`src/rtl/prog_range_match_tree.sv`:
```
// prog_range_match_tree: runtime-programmable pipelined binary-search range
// matcher. A KEY_W-bit key walks a DEPTH-level boundary tree, one level per
// pipeline stage, and the reached leaf selects a NUM_RULE-bit rule bitmap.
// Boundaries and bitmaps are double-banked: software fills the shadow bank
// while lookups run on the active bank, then swaps them with cfg_commit.
// Optional feature macro: PRIO_ENC_EN adds a registered lowest-rule priority
// encoder stage (out_hit / out_rule_id) and one cycle of latency.
module prog_range_match_tree #(
  parameter int unsigned KEY_W     = 32,
  parameter int unsigned DEPTH     = 4,
  parameter int unsigned NUM_RULE  = 8,
  parameter int unsigned RULE_ID_W = 3
) (
  input  logic                 clk,
  input  logic                 reset_n,
  input  logic                 in_valid,
  input  logic [KEY_W-1:0]     in_key,
  input  logic                 cfg_we,
  input  logic                 cfg_sel,
  input  logic [DEPTH-1:0]     cfg_addr,
  input  logic [KEY_W-1:0]     cfg_data,
  input  logic                 cfg_commit,
  output logic                 cfg_bank,
  output logic                 out_valid,
  output logic [DEPTH-1:0]     out_leaf,
  output logic [NUM_RULE-1:0]  out_rules
`ifdef PRIO_ENC_EN
  ,
  output logic                 out_hit,
  output logic [RULE_ID_W-1:0] out_rule_id
`endif
);

  localparam int unsigned NODES = 32'd1 << DEPTH;

  // Parameter sanity: bitmaps travel on cfg_data and rule ids must span every rule.
  if (NUM_RULE > KEY_W || (32'd1 << RULE_ID_W) < NUM_RULE) begin : g_bad_params
  end

  // Double-banked storage; node index 0 is never addressed by the tree.
  logic [KEY_W-1:0]    node_q [2][NODES];
  logic [NUM_RULE-1:0] leaf_q [2][NODES];
  logic                bank_q;
  logic                bank_d;
  logic                shadow;

  // Lookup pipeline: stage 0 is the input register, stage l+1 holds level l's decision.
  logic                s_valid_q [DEPTH+1];
  logic                s_valid_d [DEPTH+1];
  logic [KEY_W-1:0]    s_key_q   [DEPTH];
  logic [KEY_W-1:0]    s_key_d   [DEPTH];
  logic [DEPTH-1:0]    s_idx_q   [DEPTH+1];
  logic [DEPTH-1:0]    s_idx_d   [DEPTH+1];
  logic                s_bank_q  [DEPTH+1];
  logic                s_bank_d  [DEPTH+1];

  // Leaf-read stage and first output stage.
  logic                lr_valid_q;
  logic [DEPTH-1:0]    lr_leaf_q;
  logic [NUM_RULE-1:0] lr_rules_q;
  logic [NUM_RULE-1:0] lr_rules_d;
  logic                o_valid_q;
  logic [DEPTH-1:0]    o_leaf_q;
  logic [NUM_RULE-1:0] o_rules_q;

  assign shadow = ~bank_q;

  // Commit toggles the active bank at the sampling edge.
  always_comb begin
    bank_d = bank_q ^ cfg_commit;
  end

  // Bank storage: writes always land in the bank that is shadow before this edge.
  always_ff @(posedge clk or negedge reset_n) begin
    if (!reset_n) begin
      bank_q <= 1'b0;
      for (int b = 0; b < 2; b++) begin
        for (int n = 0; n < int'(NODES); n++) begin
          node_q[1'(b)][DEPTH'(n)] <= '0;
          leaf_q[1'(b)][DEPTH'(n)] <= '0;
        end
      end
    end else begin
      bank_q <= bank_d;
      if (cfg_we) begin
        if (cfg_sel) begin
          leaf_q[shadow][cfg_addr] <= cfg_data[NUM_RULE-1:0];
        end else if (cfg_addr != '0) begin
          node_q[shadow][cfg_addr] <= cfg_data;
        end
      end
    end
  end

  // Per-level compare: key >= boundary steps right and appends a 1 to the index.
  always_comb begin
    s_valid_d[0] = in_valid;
    s_key_d[0]   = in_key;
    s_idx_d[0]   = '0;
    s_bank_d[0]  = bank_q;
    for (int l = 0; l < int'(DEPTH); l++) begin
      s_valid_d[l+1] = s_valid_q[l];
      s_bank_d[l+1]  = s_bank_q[l];
      s_idx_d[l+1]   = (s_idx_q[l] << 1)
                     | DEPTH'(s_key_q[l] >= node_q[s_bank_q[l]][DEPTH'(32'd1 << l) | s_idx_q[l]]);
    end
    for (int l = 1; l < int'(DEPTH); l++) begin
      s_key_d[l] = s_key_q[l-1];
    end
  end

  // Pipeline registers; payload only moves with a valid lookup so idle stages stay quiet.
  always_ff @(posedge clk or negedge reset_n) begin
    if (!reset_n) begin
      for (int i = 0; i <= int'(DEPTH); i++) begin
        s_valid_q[i] <= 1'b0;
        s_idx_q[i]   <= '0;
        s_bank_q[i]  <= 1'b0;
      end
      for (int i = 0; i < int'(DEPTH); i++) begin
        s_key_q[i] <= '0;
      end
    end else begin
      for (int i = 0; i <= int'(DEPTH); i++) begin
        s_valid_q[i] <= s_valid_d[i];
        if (s_valid_d[i]) begin
          s_idx_q[i]  <= s_idx_d[i];
          s_bank_q[i] <= s_bank_d[i];
        end
      end
      for (int i = 0; i < int'(DEPTH); i++) begin
        if (s_valid_d[i]) begin
          s_key_q[i] <= s_key_d[i];
        end
      end
    end
  end

  // Leaf bitmap read from the bank the lookup was tagged with.
  always_comb begin
    lr_rules_d = leaf_q[s_bank_q[DEPTH]][s_idx_q[DEPTH]];
  end

  // Leaf-read stage, then output stage that forces payload to 0 when idle.
  always_ff @(posedge clk or negedge reset_n) begin
    if (!reset_n) begin
      lr_valid_q <= 1'b0;
      lr_leaf_q  <= '0;
      lr_rules_q <= '0;
      o_valid_q  <= 1'b0;
      o_leaf_q   <= '0;
      o_rules_q  <= '0;
    end else begin
      lr_valid_q <= s_valid_q[DEPTH];
      if (s_valid_q[DEPTH]) begin
        lr_leaf_q  <= s_idx_q[DEPTH];
        lr_rules_q <= lr_rules_d;
      end
      o_valid_q <= lr_valid_q;
      o_leaf_q  <= lr_valid_q ? lr_leaf_q  : '0;
      o_rules_q <= lr_valid_q ? lr_rules_q : '0;
    end
  end

  assign cfg_bank = bank_q;

`ifdef PRIO_ENC_EN
  logic                 p_valid_q;
  logic [DEPTH-1:0]     p_leaf_q;
  logic [NUM_RULE-1:0]  p_rules_q;
  logic                 p_hit_q;
  logic [RULE_ID_W-1:0] p_id_q;
  logic [RULE_ID_W-1:0] p_id_d;

  // Lowest-index set rule; scanning downward lets the lowest bit win.
  always_comb begin
    p_id_d = '0;
    for (int r = int'(NUM_RULE) - 1; r >= 0; r--) begin
      if (o_rules_q[r]) begin
        p_id_d = RULE_ID_W'(r);
      end
    end
  end

  // Priority stage; upstream payload is already 0 when idle, so results stay 0 too.
  always_ff @(posedge clk or negedge reset_n) begin
    if (!reset_n) begin
      p_valid_q <= 1'b0;
      p_leaf_q  <= '0;
      p_rules_q <= '0;
      p_hit_q   <= 1'b0;
      p_id_q    <= '0;
    end else begin
      p_valid_q <= o_valid_q;
      p_leaf_q  <= o_leaf_q;
      p_rules_q <= o_rules_q;
      p_hit_q   <= |o_rules_q;
      p_id_q    <= p_id_d;
    end
  end

  assign out_valid   = p_valid_q;
  assign out_leaf    = p_leaf_q;
  assign out_rules   = p_rules_q;
  assign out_hit     = p_hit_q;
  assign out_rule_id = p_id_q;
`else
  assign out_valid = o_valid_q;
  assign out_leaf  = o_leaf_q;
  assign out_rules = o_rules_q;
`endif

endmodule

```
`config.mk`:
```
export PLATFORM = asap7
export DESIGN_NAME = prog_range_match_tree
export DESIGN_NICKNAME = d
export VERILOG_FILES = /design/src/rtl/prog_range_match_tree.sv
export SDC_FILE = /design/constraint.sdc
export NUM_CORES = 1
export LEC_CHECK = 0
export BUFFER_PORTS_ARGS = -buffer_cell BUFx2_ASAP7_75t_R
export CAP_MARGIN = 20
export CORE_UTILIZATION = 25
export CORNER = TC
export CTS_CLUSTER_DIAMETER = 5
export CTS_CLUSTER_SIZE = 24
export DETAILED_ROUTE_END_ITERATION = 10
export MAX_ROUTING_LAYER = M5
export SLEW_MARGIN = 10
export SYNTH_ARGS = -nofsm -noshare
export SYNTH_HDL_FRONTEND = slang
export SYNTH_SLANG_ARGS = --single-unit
```
`constraint.sdc`:
```
# times in ps, capacitances in fF
create_clock -name clk -period 570 [get_ports clk]
set_clock_uncertainty 10 [all_clocks]
set_input_delay 142.5 -clock clk [delete_from_list [all_inputs] [get_ports clk]]
set_output_delay 142.5 -clock clk [all_outputs]
set_load 0.5 [all_outputs]
```
==> summary.md, run 1 <==
| Metric | Value |
|---|---|
| Worst rel slew slack | `16.3%` |
| Hold Violations, Final | `0` |
| H-tree depth | `4` |
| Pin count of the biggest net entering global routing | `184` |
| Starting Density | `25.1%` |
| F_max | `1.87 GHz` |
| Mapped Area | `981 µm²` |
| Total power | `13.3 mW` |
| CP Class | `flop to flop` |
| Drt pass-1 iters | `6` |
| Synth Instances | `7488` |
| Switching power | `3.90 mW` |
| Residual DRC | `0` |
| Final antenna-violating net count | `0` |
| CTS max path bufs | `4` |
| Fill cells | `16.1k` |
| Fraction of registers with async set/reset | `33.3%` |
| RSZ-0062 raised after global routing | `false` |
| Clock power frac | `33.3%` |
| Hold_ws | `33.1 ps` |
| Root buffer cell | `BUFx16f` |
| DP Cell Count | `8240` |
| Clk slew on worst S/H paths | `13 ps` |
| Data required, critical path | `647 ps` |
| Setup bufs post-CTS | `0` |
| Worst vdd ir | `4270 µV` |
| P_int | `9.40 mW` |
| Critical Path Source | `s_bank_d[0]` |
| Multi-input gate area | `462 µm²` |
| Synth cell types | `43` |
| R2r setup slk | `34 ps` |
| Number of DRC markers in iteration 0 | `1680` |
| Final critical-path share of the clock period | `94.1%` |
| Sequential share of power | `36.6%` |
| Reg-to-reg critical path startpoint | `s_bank_d[0]` |
| GRT overflow | `0` |
| Area share of the largest cell type after synthesis | `27.6%` |
| Leakage | `887 nW` |
| Final std cells w/o fill | `8511` |
| Die H | `64.6 µm` |
| I/O Buffers | `87` |
| Final WL | `22700 µm` |
| End point of the critical path | `s_idx_q[0]` |
| TritonCTS clock tree | `done` |
| Synthesis-to-layout area growth | `10.9%` |
| Layout cell share with drive strength beyond 1 | `20.4%` |
| GR Util All Layers | `8.17%` |
| Pins Over Slew Limit | `0` |
| Final RePlAce weighted congestion | `0.608` |
| Avg Cell Area, Syn | `0.131 µm²` |
| Maximum fanout along the worst path | `28` |
| Die width | `64.6 µm` |
| Io pins | `88` |
| Status | `complete, no violations` |
| First-pass GRT wire length | `33700 µm` |
| Vias in the first global route | `57.8k` |
| Seq/Total Area, Yosys | `45.5%` |
| Vias per std cell | `7.67` |
| Clock Sinks | `1391` |
| Register area | `446 µm²` |
| Core Area | `3900 µm²` |
| Dominant synthesized flop cell | `DFFHQNx1` |
| Full die area | `4180 µm²` |
| Leading area contributor after synthesis | `DFFHQNx1` |
| Final setup fails | `0` |
| CP arrival | `614 ps` |
| Hold Crit Class | `input pin to flop` |
| DP HPWL | `14300 µm` |
| Synth top area cells | `DFFHQNx1, DFFASRHQNx1, AO21x1` |
| Row count | `231` |
| Register bit total from synthesis | `1391` |
| Final net count | `7775` |
| Slew @ Worst Pin | `268 ps` |
| # diodes | `0` |
| Clock insertion delay at the later pin of the skew report | `123 ps` |
| Switching part of the total | `29.3%` |
| Comb pwr share | `30.1%` |
| Power per cell area | `12200 nW/µm²` |
| Reg2Reg Depth | `13` |
| Fin Setup TNS | `0 ps` |
| Final worst path period need | `536 ps` |
| TritonCTS Buffers | `152` |
| Element type at the critical path end | `flop` |
| Avg WL per Cell | `2.66 µm` |
| Yosys warning count | `3` |
| Startpoint types | `flop` |
| Via count | `65.3k` |
| Max_cap viols | `0` |
| FF-to-FF End | `s_idx_q[0]` |
==> worst max-delay path, cell delays in order, from the launching register on <==
cell and delay [ps]:
DFFASRHQNx1 65, BUFx6f 29, BUFx10 30, BUFx3 56, NAND2x1 15, OA211x2 36, OR3x1 34, OA21x2 26
OA211x2 34, OR3x1 34, OA21x2 30, OA211x2 37, AO221x1 32, AOI22x1 14
==> synth_stat cells, types with 13 or more instances <==
library cell	n
AO21x1	1377
NOR2x1	1189
DFFHQNx1	928
NAND2x1	642
BUFx2	627
INVx1	555
OA211x2	482
DFFASRHQNx1	463
AND2x2	222
OA21x2	203
OR3x1	201
AND3x1	122
AOI21x1	108
OAI21x1	84
OR2x2	47
XNOR2x2	38
MAJx2	29
OR4x1	20
OA22x2	16
BUFx3	15
AO221x1	14
AND4x1	13
==> through the flow <==
step / area, µm² / worst slack (ps) / utilization [%]
global placement: 1000 / 47.4 / 25.6
finish: 1090 / 33.9 / 27.9
global route: 1090 / 24.8 / 27.9
CTS: 1090 / 41.2 / 27.9
detailed placement: 1000 / 53.7 / 25.6
floorplan: 1000 / 112 / -
==> how the worst min path moves through the flow <==
stage                   from            to  slack (ps)  cells past startpoint
4_1_cts           in_key[17]   s_key_d[81]           5                      2
6_report           in_key[3]   s_key_d[67]          33                      2
3_5_place_dp   lr_rules_q[2]  out_rules[2]          50                      1
2_1_floorplan  lr_rules_q[0]  out_rules[0]          47                      1
3_3_place_gp   lr_rules_q[3]  out_rules[3]          49                      1
5_1_grt            in_key[3]   s_key_d[67]          18                      2
==> metal layers <==
metal	up-vias	track usage (%)	wire length, µm
M5	0	0.972	459
M6	0	-	0
M1	24754	-	-
M3	3247	12.1	10400
M4	290	1.55	2080
M7	-	-	0
M2	36972	16.1	9750
==> flip-flops by register name, indices dropped and copies added (netlist names) <==
signal and cells:
out_leaf 4, s_bank_q 1, s_idx_q 10, node_q 960, s_key_q 32, s_bank_d 4
out_rules 8, s_valid_q 1, cfg_bank 1, lr_leaf_q 4, s_valid_d 4, out_valid 1
lr_valid_q 1, s_key_d 96, leaf_q 256, lr_rules_q 8
==> power by group through the flow <==
stage               clock [mW]  combinational (mW)  sequential, mW
finish                    4.43                4.01            4.87
CTS                       4.46                4.00            4.87
global placement             0                3.95            4.93
floorplan                    0                3.59            4.85
detailed placement           0                3.98            4.94
global route              4.57                4.20            4.92
==> final cells by class <==
cell class	count	share of cell area, %
Sequential cell	1391	41.0
Clock buffer	197	6.83
Clock inverter	72	1.27
Multi-Input combinational cell	4888	42.5
Tap cell	695	1.86
Inverter	557	2.25
Timing Repair Buffer	248	2.48
Tie cell	463	1.86
==> what timing repair did <==
item,in CTS,in global routing
hold buffers,1,0
resized for setup,0,0
endpoints found under the hold margin,22,0
==> cell families after synthesis <==
logic type / after synthesis / synth area share, %
buffers and inverters: 1208 / 7.42
DFF: 1391 / 45.5
AOI/OAI and AO/OA: 2339 / 23.7
other: 1 / 0.00446
and+or+nand+nor: 2482 / 22.3
adders and majority gates: 29 / 0.388
xor gates and xnor gates: 38 / 0.621
==> layout by cell type, fill, tap and decap left out, drive strengths merged, types with 8 or more instances in the layout <==
master and instances:
XNOR2 38, AND4 13, OA211 482, MAJ 29, BUF 445, DFFHQN 928
CKINVDC 27, AND3 122, AO221 14, AND2 222, AO22 8, AO33 11
OR2 47, INV 602, OAI21 84, AOI21 108, TIEHI 463, OA21 203
OR3 201, NOR2 1189, NAND2 642, OA22 16, NAND3 10, OR4 20
DFFASRHQN 463, NOR3 10, AO21 1377
Power figures use the tool's default switching activity.
==> run 2: changes to the inputs <==
- ABC_AREA: not set -> 1
- SLEW_MARGIN: 10 -> 20
==> run 2 against run 1 <==
Against the previous run: fmax is 6.1% higher; worst setup slack better by 31 ps; power grew 1.5%; die area is 4.8% higher; highest routed layer unchanged.
==> summary.md, run 2 <==
| Metric | Value |
|---|---|
| Data required, critical path | `668 ps` |
| Clk slew on worst S/H paths | `15 ps` |
| Power per cell area | `11800 nW/µm²` |
| Register bit total from synthesis | `1391` |
| Area share of the largest cell type after synthesis | `26.3%` |
| Top reg by flops | `node_q` |
| Root buffer cell | `BUFx16f` |
| Leading area contributor after synthesis | `DFFHQNx1` |
| Status | `complete, no violations` |
| Yosys warning count | `3` |
| GR Util M2 | `16.3%` |
| Slew @ Worst Pin | `266 ps` |
| Reg2Reg Depth | `14` |
| TritonCTS Buffers | `172` |
| # diodes | `0` |
| Drt pass-1 iters | `4` |
| Layout cell share with drive strength beyond 1 | `16.0%` |
| Vias per std cell | `7.48` |
| FF-to-FF End | `s_idx_q[0]` |
| Full die area | `4380 µm²` |
| Clock Sinks | `1391` |
| Seq/Total Area, Yosys | `43.3%` |
| Die width | `66.2 µm` |
| Most common cell after layout, fill and taps aside | `AO21x1` |
| Element type at the critical path end | `flop` |
| Synth top area cells | `DFFHQNx1, DFFASRHQNx1, AO21x1` |
| Startpoint types | `flop` |
| RSZ-0062 raised after global routing | `false` |
| Final RePlAce weighted congestion | `0.594` |
| CP Class | `flop to flop` |
| Final worst path period need | `505 ps` |
| Synth Instances | `7839` |
| TritonCTS clock tree | `done` |
| Synth cell types | `42` |
| Post-place setup slack | `41.3 ps` |
| Clock insertion delay at the later pin of the skew report | `127 ps` |
| Grt M4 use | `1.09%` |
| H-tree depth | `4` |
| Fill cells | `17.7k` |
| I/O Buffers | `87` |
| Hold Violations, Final | `0` |
| Final setup fails | `0` |
| Grt peak-use layer | `M2` |
| Pin count of the biggest net entering global routing | `129` |
| DP Cell Count | `8693` |
| R2r setup slk | `65 ps` |
| Core Area | `4100 µm²` |
| Final setup margin | `64.8 ps` |
| Final std cells w/o fill | `9002` |
| GR Util All Layers | `8.17%` |
| Worst vdd ir | `4160 µV` |
| Row count | `237` |
| Number of DRC markers in iteration 0 | `1229` |
| Residual DRC | `0` |
| Max_cap viols | `0` |
| Reg-to-reg critical path startpoint | `s_bank_d[0]` |
| Final critical-path share of the clock period | `88.6%` |
| Hold Crit Class | `input pin to asynchronous set/reset pin` |
| CP arrival | `603 ps` |
| Starting Density | `25.1%` |
| First-pass GRT wire length | `35100 µm` |
| Grt M3 use | `12.3%` |
| CTS resizes | `0` |
| Pins Over Slew Limit | `0` |
| Via count | `67.4k` |
| GRT overflow | `0` |
| Final net count | `8232` |
| Die H | `66.2 µm` |
| Synthesis-to-layout area growth | `11.6%` |
| Critical Path Source | `s_bank_d[0]` |
| Final WL | `23600 µm` |
| Leakage | `944 nW` |
| Fin Setup TNS | `0 ps` |
| DP HPWL | `15300 µm` |
| End point of the critical path | `s_idx_q[0]` |
| Final antenna-violating net count | `0` |
| Avg WL per Cell | `2.62 µm` |
| CTS max path bufs | `4` |
| Most frequent cells in the layout | `AO21x1, NOR2x1, DFFHQNx1` |
| Avg Cell Area, Syn | `0.131 µm²` |
| F_max | `1.98 GHz` |
| Mapped Area | `1030 µm²` |
| Vias in the first global route | `59.6k` |
| Io pins | `88` |
| Maximum fanout along the worst path | `49` |
| Hold_ws | `23.2 ps` |
| Worst rel slew slack | `17.0%` |
| Max reg flops | `960` |
| Synth top cells by count | `AO21x1, NOR2x1, DFFHQNx1, NAND2x1, AOI21x1` |
| Fraction of registers with async set/reset | `33.3%` |
| Dominant synthesized flop cell | `DFFHQNx1` |
| Most frequent cell after synthesis | `AO21x1` |
## run 2: changes by cell type in the layout (fill, tap and decap cells not counted), moves of 49 or more
cell	before	now
OA211x2	482	17
AOI21x1	108	542
OAI21x1	84	308
OA21x2	203	399
AO21x1	1377	1550
OR3x1	201	39
NAND2x1	642	766
NOR2x1	1189	1306
INVx1	548	454
AND3x1	122	50
AND2x2	222	173
## run 2: critical path, cell delays in order (launching register included)
cell	delay, ps
DFFASRHQNx1	94
BUFx3	49
BUFx10	40
AOI21x1	31
OAI21x1	15
AOI21x1	18
NAND2x1	24
NAND2x1	20
XOR2x2	37
NAND2x1	12
NOR2x1	19
NAND2x1	16
AOI21x1	25
OAI21x1	15
AOI21x1	13
## run 2: how the worst min path moves through the flow
| stage | start | endpoint | slack, ps |
|---|---|---|---|
| 5_1_grt | reset_n | out_rules[2] | 15 |
| 2_1_floorplan | lr_rules_q[1] | out_rules[1] | 47 |
| 3_5_place_dp | lr_leaf_q[1] | out_leaf[1] | 51 |
| 4_1_cts | reset_n | out_rules[2] | 0.9 |
| 6_report | reset_n | lr_rules_q[7] | 23 |
| 3_3_place_gp | lr_leaf_q[1] | out_leaf[1] | 52 |
## run 2: kinds of logic after synthesis
group | after synthesis | share of synthesized area, %
buffers and inverters | 1090 | 6.93
adder cells (fa/ha/maj) | 9 | 0.115
XOR/XNOR | 50 | 0.779
flip-flops | 1391 | 43.3
other | 1 | 0.00425
AO/OA/AOI/OAI | 2868 | 27.8
AND/OR/NAND/NOR | 2430 | 21.1
## run 2: power by group
| group | internal, mW | switching [mW] |
|---|---|---|
| clock | 3.34 | 1.48 |
| combinational | 1.90 | 2.21 |
| sequential | 4.00 | 0.566 |
| total | 9.25 | 4.26 |
## run 2: final cells by class
cell class	count	area [µm²]	share of cell area, %
well taps	713	20.8	1.81
repair buffers	309	32.5	2.83
clock buffers	219	82.6	7.19
tie cells	463	20.3	1.76
multi-input cells	5357	512	44.6
clock inverters	86	13.7	1.20
inverters	464	20.7	1.80
flip-flops and latches	1391	446	38.8
## run 2: routing by layer
layer / wire length, µm / vias to the layer above / share of wire, %
M1: - / 25834 / -
M2: 10500 / 38519 / 44
M3: 11000 / 2671 / 47
M4: 1660 / 334 / 7.0
M5: 429 / 0 / 1.8
M6: 0 / 0 / 0
M7: 0 / - / 0
## run 2: what timing repair did
item / CTS / global route
setup buffers: 0 / 0
hold buffers: 2 / 0
hold endpoints to repair: 19 / 0
## run 2: through the flow
stage               total power, mW  utilization (%)  instance area (µm²)
global route                   13.9             28.0                 1150
finish                         13.5             28.0                 1150
CTS                            13.5             28.0                 1150
global placement               8.73             25.6                 1050
floorplan                      8.27                -                 1050
detailed placement             8.73             25.6                 1050
==> run 3: changes to the inputs <==
- CORE_UTILIZATION: 25 -> 58
- PLACE_DENSITY: not set -> 0.77
- clock period: 570 -> 480 ps (I/O delays scaled with it)
==> run 3 against run 2 <==
Against the previous run: the run now ends with setup timing unresolved; sequential power is 19% higher; count of clock-buffer cells in the layout is 14 lower; non-clock buffer count up 39; register-to-register slack got worse by 90 ps; critical path depth unchanged; power up 11%; sequential share of layout area up 0.66 points; sequential cell count did not move; utilization increased by 36 points; first-iteration DRC count grew 31%.
==> summary.md, run 3 (synthesis gave the netlist of run 2 again) <==
| Metric | Value |
|---|---|
| Status | `finished, violations left` |
| Violations in the final reports | `setup timing` |
| Pins Over Slew Limit | `0` |
| F_max | `1.98 GHz` |
| CP Class | `flop to flop` |
| Io pins | `88` |
| Final antenna-violating net count | `0` |
| Final Core Density | `64.2%` |
| First-pass GRT wire length | `34500 µm` |
| TritonCTS Buffers | `162` |
| Multi-input gate area | `513 µm²` |
| GR Util All Layers | `17.9%` |
| Worst vdd ir | `6060 µV` |
| Most common cell after layout, fill and taps aside | `AO21x1` |
| Residual DRC | `0` |
| Final WL | `22700 µm` |
| Final net count | `8261` |
| Total power | `15.0 mW` |
| Clock insertion delay at the later pin of the skew report | `130 ps` |
| Die width | `44.1 µm` |
| Full die area | `1950 µm²` |
| Vias per std cell | `7.95` |
| Hold Crit Class | `input pin to flop` |
| Vias in the first global route | `62.8k` |
| Power per cell area | `13300 nW/µm²` |
| Core Area | `1760 µm²` |
| Element type at the critical path end | `flop` |
| Via count | `69.3k` |
| I/O Buffers | `87` |
| TritonCTS clock tree | `done` |
| Maximum fanout along the worst path | `69` |
| Fin Setup TNS | `-25.6 ps` |
| Layout cell share with drive strength beyond 1 | `16.4%` |
| Number of DRC markers in iteration 0 | `1610` |
| CTS max path bufs | `3` |
| Root buffer cell | `BUFx8` |
| Final critical-path share of the clock period | `105%` |
| Fill cells | `8637` |
| Slew @ Worst Pin | `299 ps` |
| Synthesis-to-layout area growth | `9.71%` |
| Pin count of the biggest net entering global routing | `129` |
| Max_cap viols | `0` |
| Top reg by flops | `node_q` |
| Hold_ws | `18.3 ps` |
| Clk slew on worst S/H paths | `13 ps` |
| Register area | `446 µm²` |
| Clock Sinks | `1391` |
| Final setup fails | `1` |
| H-tree depth | `4` |
| Hold Violations, Final | `0` |
| Data required, critical path | `582 ps` |
| Final std cells w/o fill | `8715` |
| Final worst path period need | `506 ps` |
| Startpoint types | `flop` |
| Die H | `44.1 µm` |
| Worst rel slew slack | `6.68%` |
| Final setup margin | `-25.6 ps` |
| Most frequent cells in the layout | `AO21x1, NOR2x1, DFFHQNx1` |
| Leakage | `922 nW` |
| CP arrival | `608 ps` |
| Starting Density | `58.5%` |
| DP HPWL | `14300 µm` |
| GRT overflow | `0` |
| Row count | `155` |
| # diodes | `0` |
| DP Cell Count | `8364` |
| Max reg flops | `960` |
| Drt pass-1 iters | `4` |
| Final RePlAce weighted congestion | `0.637` |
| Avg WL per Cell | `2.60 µm` |
## run 3: cell types whose count changed in the layout (fill, tap and decap cells not counted), sizes merged
cell / delta
BUF: +25
CKINVDC: +14
INV: -1
## run 3: power by group
part | internal [mW] | switching (mW)
sequential | 4.75 | 0.675
clock | 2.84 | 1.80
combinational | 2.30 | 2.67
total | 9.90 | 5.15
## run 3: layout make-up
| class | count | share of cell area, % |
|---|---|---|
| sequential | 1391 | 39.5 |
| tie | 463 | 1.79 |
| clock inverter | 99 | 1.69 |
| inverter | 464 | 1.83 |
| tap | 388 | 1.00 |
| timing repair buffer | 348 | 3.41 |
| multi-input combinational | 5357 | 45.4 |
| clock buffer | 205 | 5.41 |
## run 3: critical path, stage by stage, from the launching register on
cell         delay (ps)
DFFASRHQNx1          63
BUFx6f               32
BUFx24               34
NAND2x1              51
AOI21x1              19
AOI21x1              19
NAND2x1              22
NAND2x1              19
XOR2x2               30
NAND2x1              19
NOR2x1               19
NAND2x1              27
NOR3x1               23
NOR2x2               21
AOI21x1              15
## run 3: worst paths after layout
kind	slack (ps)	cells past startpoint	startpoint	end
worst max-delay path	-26	14	s_bank_d[0]	s_idx_q[0]
worst min-delay path	18	3	in_key[4]	s_key_d[68]
worst max register to register	-26	14	s_bank_d[0]	s_idx_q[0]
worst min register to register	48	1	lr_leaf_q[2]	out_leaf[2]
max in group asynchronous	170	5	reset_n	node_q[826]
min in group asynchronous	29	3	reset_n	s_valid_q[0]
## run 3: what timing repair did
action / CTS / global route
hold buffers: 37 / 0
setup buffers: 0 / 4
gates resized for setup: 0 / 22
endpoints found under the hold margin: 51 / 0
setup endpoints to repair: 0 / 1
## run 3: stage by stage
step	instance area, µm²	setup slack, ps
CTS	1130	15.1
global placement	1040	19.6
global route	1130	-30.9
detailed placement	1040	18.6
floorplan	1050	59.6
finish	1130	-25.6
## run 3: metal layers
metal / wire, µm / vias up / track usage (%)
M6: 0 / 0 / -
M4: 2480 / 375 / 2.36
M3: 11600 / 4243 / 29.5
M5: 444 / 0 / 2.16
M7: 0 / - / -
M2: 8110 / 38781 / 32.7
M1: - / 25901 / -
